===== config.mk =====
export PLATFORM = asap7
export DESIGN_NAME = rotary_quad_multi
export DESIGN_NICKNAME = d
export VERILOG_FILES = /design/src/rtl/rotary_quad_multi.sv
export SDC_FILE = /design/constraint.sdc
export NUM_CORES = 1
export LEC_CHECK = 0
export BUFFER_PORTS_ARGS = -buffer_cell BUFx2_ASAP7_75t_R
export CORE_MARGIN = 2.5
export CORE_UTILIZATION = 26
export CORNER = TC
export CTS_CLUSTER_DIAMETER = 25
export DETAILED_ROUTE_END_ITERATION = 8
export PLACE_DENSITY = 0.46
export REMOVE_ABC_BUFFERS = 1
export SLEW_MARGIN = 10
export SYNTH_ARGS = -nofsm -noshare
export SYNTH_HDL_FRONTEND = slang
export SYNTH_SLANG_ARGS = --single-unit

===== constraint.sdc =====
# times in ps, capacitances in fF
create_clock -name clk_clk -period 765 [get_ports clk_clk]
set_input_delay 76.5 -clock clk_clk [delete_from_list [all_inputs] [get_ports clk_clk]]
set_output_delay 76.5 -clock clk_clk [all_outputs]
set_load 1 [all_outputs]

===== src/rtl/rotary_quad_multi.sv =====
// Multi-channel quadrature rotary decoder: synchronise, debounce, detect full
// detents, keep signed positions, and expose them over Avalon-MM with an interrupt.
module rotary_quad_multi #(
    parameter int NUM_CH   = 2,
    parameter int CNT_W    = 16,
    parameter int FILT_LEN = 4
) (
    input  logic                clk_clk,
    input  logic                reset_reset_n,
    input  logic [2*NUM_CH-1:0] rotary_in,
    output logic [NUM_CH-1:0]   rotary_cw,
    output logic [NUM_CH-1:0]   rotary_ccw,
    input  logic [3:0]          avs_address,
    input  logic                avs_read,
    input  logic                avs_write,
    input  logic [31:0]         avs_writedata,
    output logic [31:0]         avs_readdata,
    output logic                irq
);
    localparam int               NB        = 2 * NUM_CH;
    localparam logic [7:0]       FILT_LAST = 8'(FILT_LEN - 1);
    localparam logic [CNT_W-1:0] POS_ONE   = CNT_W'(1);

    logic [NB-1:0]           sync1_r, sync2_r, filt_r, prev_r;
    logic [7:0]              fcnt_r [NB];
    logic signed [2:0]       phase_r [NUM_CH];
    logic signed [2:0]       phase_s [NUM_CH];
    logic [NUM_CH-1:0]       evt_cw_s, evt_ccw_s, evt_err_s;
    logic [NUM_CH-1:0]       evt_cw_r, evt_ccw_r, evt_err_r;
    logic [NUM_CH-1:0]       cw_r, ccw_r, err_pls_r;
    logic signed [CNT_W-1:0] pos_r [NUM_CH];
    logic [NUM_CH-1:0]       pend_r, err_r, irq_en_r;
    logic [NUM_CH-1:0]       pos_wr_s, pend_clr_s, err_clr_s;
    logic                    stat_wr_s, en_wr_s;
    logic [31:0]             rdata_s, readdata_r;
    logic                    irq_r;
    logic                    unused_s;

    assign rotary_cw    = cw_r;
    assign rotary_ccw   = ccw_r;
    assign avs_readdata = readdata_r;
    assign irq          = irq_r;
    assign unused_s     = ^avs_writedata;

    // Two-flop synchroniser followed by a per-bit persistence filter
    always_ff @(posedge clk_clk or negedge reset_reset_n) begin
        if (!reset_reset_n) begin
            sync1_r <= {NB{1'b0}};
            sync2_r <= {NB{1'b0}};
            filt_r  <= {NB{1'b0}};
            for (int i = 0; i < NB; i++) fcnt_r[i] <= 8'd0;
        end else begin
            sync1_r <= rotary_in;
            sync2_r <= sync1_r;
            for (int i = 0; i < NB; i++) begin
                if (sync2_r[i] == filt_r[i]) begin
                    fcnt_r[i] <= 8'd0;
                end else if (fcnt_r[i] == FILT_LAST) begin
                    fcnt_r[i] <= 8'd0;
                    filt_r[i] <= sync2_r[i];
                end else begin
                    fcnt_r[i] <= fcnt_r[i] + 8'd1;
                end
            end
        end
    end

    // Detent tracking: phase counts net quarter steps since the last visit to 00,
    // so only a complete sequence ending at 00 produces a pulse.
    always_comb begin
        evt_cw_s  = {NUM_CH{1'b0}};
        evt_ccw_s = {NUM_CH{1'b0}};
        evt_err_s = {NUM_CH{1'b0}};
        for (int k = 0; k < NUM_CH; k++) begin
            phase_s[k] = phase_r[k];
            if ((filt_r[2*k +: 2] ^ prev_r[2*k +: 2]) == 2'b11) begin
                evt_err_s[k] = 1'b1;
                phase_s[k]   = 3'sd0;
            end else if (filt_r[2*k +: 2] != prev_r[2*k +: 2]) begin
                if (filt_r[2*k +: 2] == 2'b00) begin
                    evt_cw_s[k]  = (prev_r[2*k +: 2] == 2'b10) && (phase_r[k] == 3'sd3);
                    evt_ccw_s[k] = (prev_r[2*k +: 2] == 2'b01) && (phase_r[k] == -3'sd3);
                    phase_s[k]   = 3'sd0;
                end else begin
                    case ({prev_r[2*k +: 2], filt_r[2*k +: 2]})
                        4'b0001, 4'b0111, 4'b1110: phase_s[k] = phase_r[k] + 3'sd1;
                        default:                   phase_s[k] = phase_r[k] - 3'sd1;
                    endcase
                end
            end else begin
                phase_s[k] = phase_r[k];
            end
        end
    end

    // Decoder state and the two-stage event pipeline feeding the output pulses
    always_ff @(posedge clk_clk or negedge reset_reset_n) begin
        if (!reset_reset_n) begin
            prev_r    <= {NB{1'b0}};
            evt_cw_r  <= {NUM_CH{1'b0}};
            evt_ccw_r <= {NUM_CH{1'b0}};
            evt_err_r <= {NUM_CH{1'b0}};
            cw_r      <= {NUM_CH{1'b0}};
            ccw_r     <= {NUM_CH{1'b0}};
            err_pls_r <= {NUM_CH{1'b0}};
            for (int k = 0; k < NUM_CH; k++) phase_r[k] <= 3'sd0;
        end else begin
            prev_r    <= filt_r;
            evt_cw_r  <= evt_cw_s;
            evt_ccw_r <= evt_ccw_s;
            evt_err_r <= evt_err_s;
            cw_r      <= evt_cw_r;
            ccw_r     <= evt_ccw_r;
            err_pls_r <= evt_err_r;
            for (int k = 0; k < NUM_CH; k++) phase_r[k] <= phase_s[k];
        end
    end

    // Register write decode
    always_comb begin
        stat_wr_s = avs_write && (avs_address == 4'd8);
        en_wr_s   = avs_write && (avs_address == 4'd9);
        for (int k = 0; k < NUM_CH; k++) begin
            pos_wr_s[k]   = avs_write && (avs_address == 4'(k));
            pend_clr_s[k] = stat_wr_s && avs_writedata[k];
            err_clr_s[k]  = stat_wr_s && avs_writedata[16 + k];
        end
    end

    // Position counters; a bus write takes priority over a same-cycle detent
    always_ff @(posedge clk_clk or negedge reset_reset_n) begin
        if (!reset_reset_n) begin
            for (int k = 0; k < NUM_CH; k++) pos_r[k] <= {CNT_W{1'b0}};
        end else begin
            for (int k = 0; k < NUM_CH; k++) begin
                if (pos_wr_s[k]) begin
                    pos_r[k] <= avs_writedata[CNT_W-1:0];
                end else if (cw_r[k]) begin
                    pos_r[k] <= pos_r[k] + POS_ONE;
                end else if (ccw_r[k]) begin
                    pos_r[k] <= pos_r[k] - POS_ONE;
                end
            end
        end
    end

    // Sticky status bits (set beats clear), interrupt enables and the irq line
    always_ff @(posedge clk_clk or negedge reset_reset_n) begin
        if (!reset_reset_n) begin
            pend_r   <= {NUM_CH{1'b0}};
            err_r    <= {NUM_CH{1'b0}};
            irq_en_r <= {NUM_CH{1'b0}};
            irq_r    <= 1'b0;
        end else begin
            pend_r <= (pend_r & ~pend_clr_s) | cw_r | ccw_r;
            err_r  <= (err_r & ~err_clr_s) | err_pls_r;
            if (en_wr_s) begin
                irq_en_r <= avs_writedata[NUM_CH-1:0];
            end
            irq_r <= |(pend_r & irq_en_r);
        end
    end

    // Read data mux
    always_comb begin
        rdata_s = 32'd0;
        case (avs_address)
            4'd8: begin
                for (int k = 0; k < NUM_CH; k++) begin
                    rdata_s[k]      = pend_r[k];
                    rdata_s[16 + k] = err_r[k];
                end
            end
            4'd9: begin
                for (int k = 0; k < NUM_CH; k++) rdata_s[k] = irq_en_r[k];
            end
            default: begin
                for (int k = 0; k < NUM_CH; k++) begin
                    rdata_s = rdata_s | ((avs_address == 4'(k)) ? 32'(pos_r[k]) : 32'd0);
                end
            end
        endcase
    end

    // Read data register with fixed latency of one cycle; holds between reads
    always_ff @(posedge clk_clk or negedge reset_reset_n) begin
        if (!reset_reset_n) begin
            readdata_r <= 32'd0;
        end else if (avs_read) begin
            readdata_r <= rdata_s;
        end
    end

endmodule


==> run metrics <==
WP data required 831 ps; Top delay family on crit path buffers and inverters; Crit. End Element flip-flop; Final Setup Violations 0; RSZ-0062 raised after global routing no; num ports 81; std cell rows 76; root buffer cell BUFx4; CP most frequent cell OA31x2; pre-CTS setup slack 315 ps; crit-path cells BUFx3 -> INVx1 -> FAx1 -> OA31x2 -> OA222x2 -> OR4x1 -> AND3x1 -> OA31x2; via count 7804; sequential share of power 37.9%; Final Max Tran Viols 0; worst hold margin 14.4 ps; fraction of layout cells with a size suffix above 1 32.4%; Worst-Margin Slew 227 ps; Synth area leaders DFFASRHQNx1 41%, XNOR2x2 4.1%, OA21x2 3.9%, NAND2x1 3.6%, OR2x2 3.6%; Chip Height 25.9 µm; largest net degree at the start of global routing 99; crit path kind reg2reg; post-CTS setup buffers 0; Area after DPL 124 µm²; CP Launch Type flip-flop; worst-skew pair later-pin latency 87 ps; Die ar. 670 µm²; # H-tree levels 4; wire length on M3 1.19 mm; Hold/Removal Path Class in2async; Leakage 90.7 nW; CP arrival 519 ps; dpl hpwl 1.85 mm; worst setup margin 311 ps; initial DRC count 211; #FFs+latches synth 123; Synth top area share 41.1%; WL M4 211 µm; Yosys warnings 1; top_reg_cell synth DFFASRHQNx1; post-cts resize count 0; CP max-delay cell INVx1; clk slew on worst S/H paths 15 ps; gp weighted congestion 0.540; Psw 0.329 mW; Pre-antenna DRT Iters 4; register area share after synthesis 41.1%; maximum clock insertion buffer count 2; Post-CTS Hold Buffers 5; CP peak stage delay 79 ps; outcome complete, no violations; DRC viols 0; Vias/cell 6.88; CTS tree done; die width 25.9 µm; Final Instance Area 129 µm²; Tmin final 454 ps; Synth area leader DFFASRHQNx1; commonest non-fill, non-tap cells in the layout 123 x DFFASRHQNx1, 123 x TIEHIx1, 87 x INVx1; Comb power frac 37.6%; top layer in use M5; Final Cycle Share 59.3%; # diodes 0; switching share of power 38.0%; crit path buf inv count 2; IO buf count 66; Avg Cell Area, Syn 0.139 µm²; internal power 0.536 mW; Area Overhead vs Synth 14.1%; DRT M2 WL 1.12 mm; Initial Utilization 26.5%; CP max FO 29; Final ANT Viol Nets 0; ys async rst share 100%; Fin Setup TNS 0 ps; pwr dens 6690 nW/µm²; final hold violations 0; CTS buffer count 17; final net count 1017; Syn Inst Count 814; Max-Cap Viols 0; grt ovf 0; final wirelength 2.58 mm; Slew headroom 29.0%; clk sinks 123; GRT Resource Usage Total 4.65%; Worst IR Drop VDD 1630 µV; core region area 428 µm²; first-pass GRT wire length 3.96 mm; vias in the first global route 7028; Synth cell types 42; Clk network pwr share 24.5%; Post-Syn Area 113 µm²; Max Clk Rate 2.20 GHz; clk_skew 5.59 ps; DR WL/cell 2.27 µm
==> metal layers <==
layer	vias to the layer above	global-route usage, %
M1	2989	-
M2	4483	11.1
M3	291	8.53
M4	41	2.16
M5	0	1.06
M6	0	0
M7	-	0
==> synth_stat cells, drive strengths merged (13+ instances only) <==
cell type  instances
AND2              29
AND3              45
AND4              35
AO21              38
AOI21             25
BUF               64
DFFASRHQN        123
INV               87
NAND2             47
NOR2              25
OA21              43
OA211             25
OAI21             13
OR2               47
OR3               36
OR4               18
XNOR2             30
XOR2              20
==> layout make-up <==
cell class	instances	area [µm²]
fillers	2015	298
multi-input cells	539	58.1
flip-flops and latches	123	46.6
repair buffers	79	5.90
tie cells	123	5.38
clock buffers	24	4.61
well taps	152	4.43
inverters	87	3.81
clock inverters	7	0.627
==> final timing paths <==
path / slack, ps / endpoint / depth (start not counted) / startpoint
max: 311 / pos_r[26] / 8 / rotary_cw[0]
min: 14 / avs_readdata[10] / 2 / reset_reset_n
max reg2reg: 311 / pos_r[26] / 8 / rotary_cw[0]
min reg2reg: 42 / err_pls_r[0] / 1 / evt_err_r[0]
max in group asynchronous: 613 / fcnt_r[28] / 3 / reset_reset_n
min in group clk_clk: 16 / err_r[0] / 3 / avs_writedata[16]
==> per-stage QoR <==
stage	cells	total power, mW	util, %
finish	1134	0.865	30.3
global route	1134	0.902	30.3
CTS	1130	0.872	30.2
floorplan	872	0.599	-
global placement	1094	0.657	28.9
detailed placement	1094	0.658	28.9
==> kinds of logic after synthesis <==
| family | synth area share [%] |
|---|---|
| AO/OA/AOI/OAI | 18.5 |
| XOR/XNOR | 7.08 |
| adder cells (fa/ha/maj) | 0.655 |
| buffers and inverters | 7.71 |
| flip-flops | 41.1 |
| other | 0.0385 |
| AND/OR/NAND/NOR | 24.9 |
==> sequential cells by signal, summed over array words and instances, names as in the netlist <==
signal,cells
pos_r,32
sync1_r,4
pend_r,2
sync2_r,4
fcnt_r,32
rotary_cw,2
phase_r,6
err_pls_r,2
avs_readdata,18
evt_ccw_r,2
irq,1
prev_r,4
evt_cw_r,2
err_r,2
irq_en_r,2
filt_r,4
rotary_ccw,2
evt_err_r,2
==> power groups by stage <==
stage	sequential, mW	clock (mW)	combinational (mW)
after global placement	0.333	0	0.324
final	0.328	0.212	0.326
after floorplan	0.312	0	0.287
after detailed placement	0.333	0	0.326
after CTS	0.329	0.216	0.327
after global routing	0.336	0.223	0.344
Note: power is estimated with default switching activity, not from simulation.
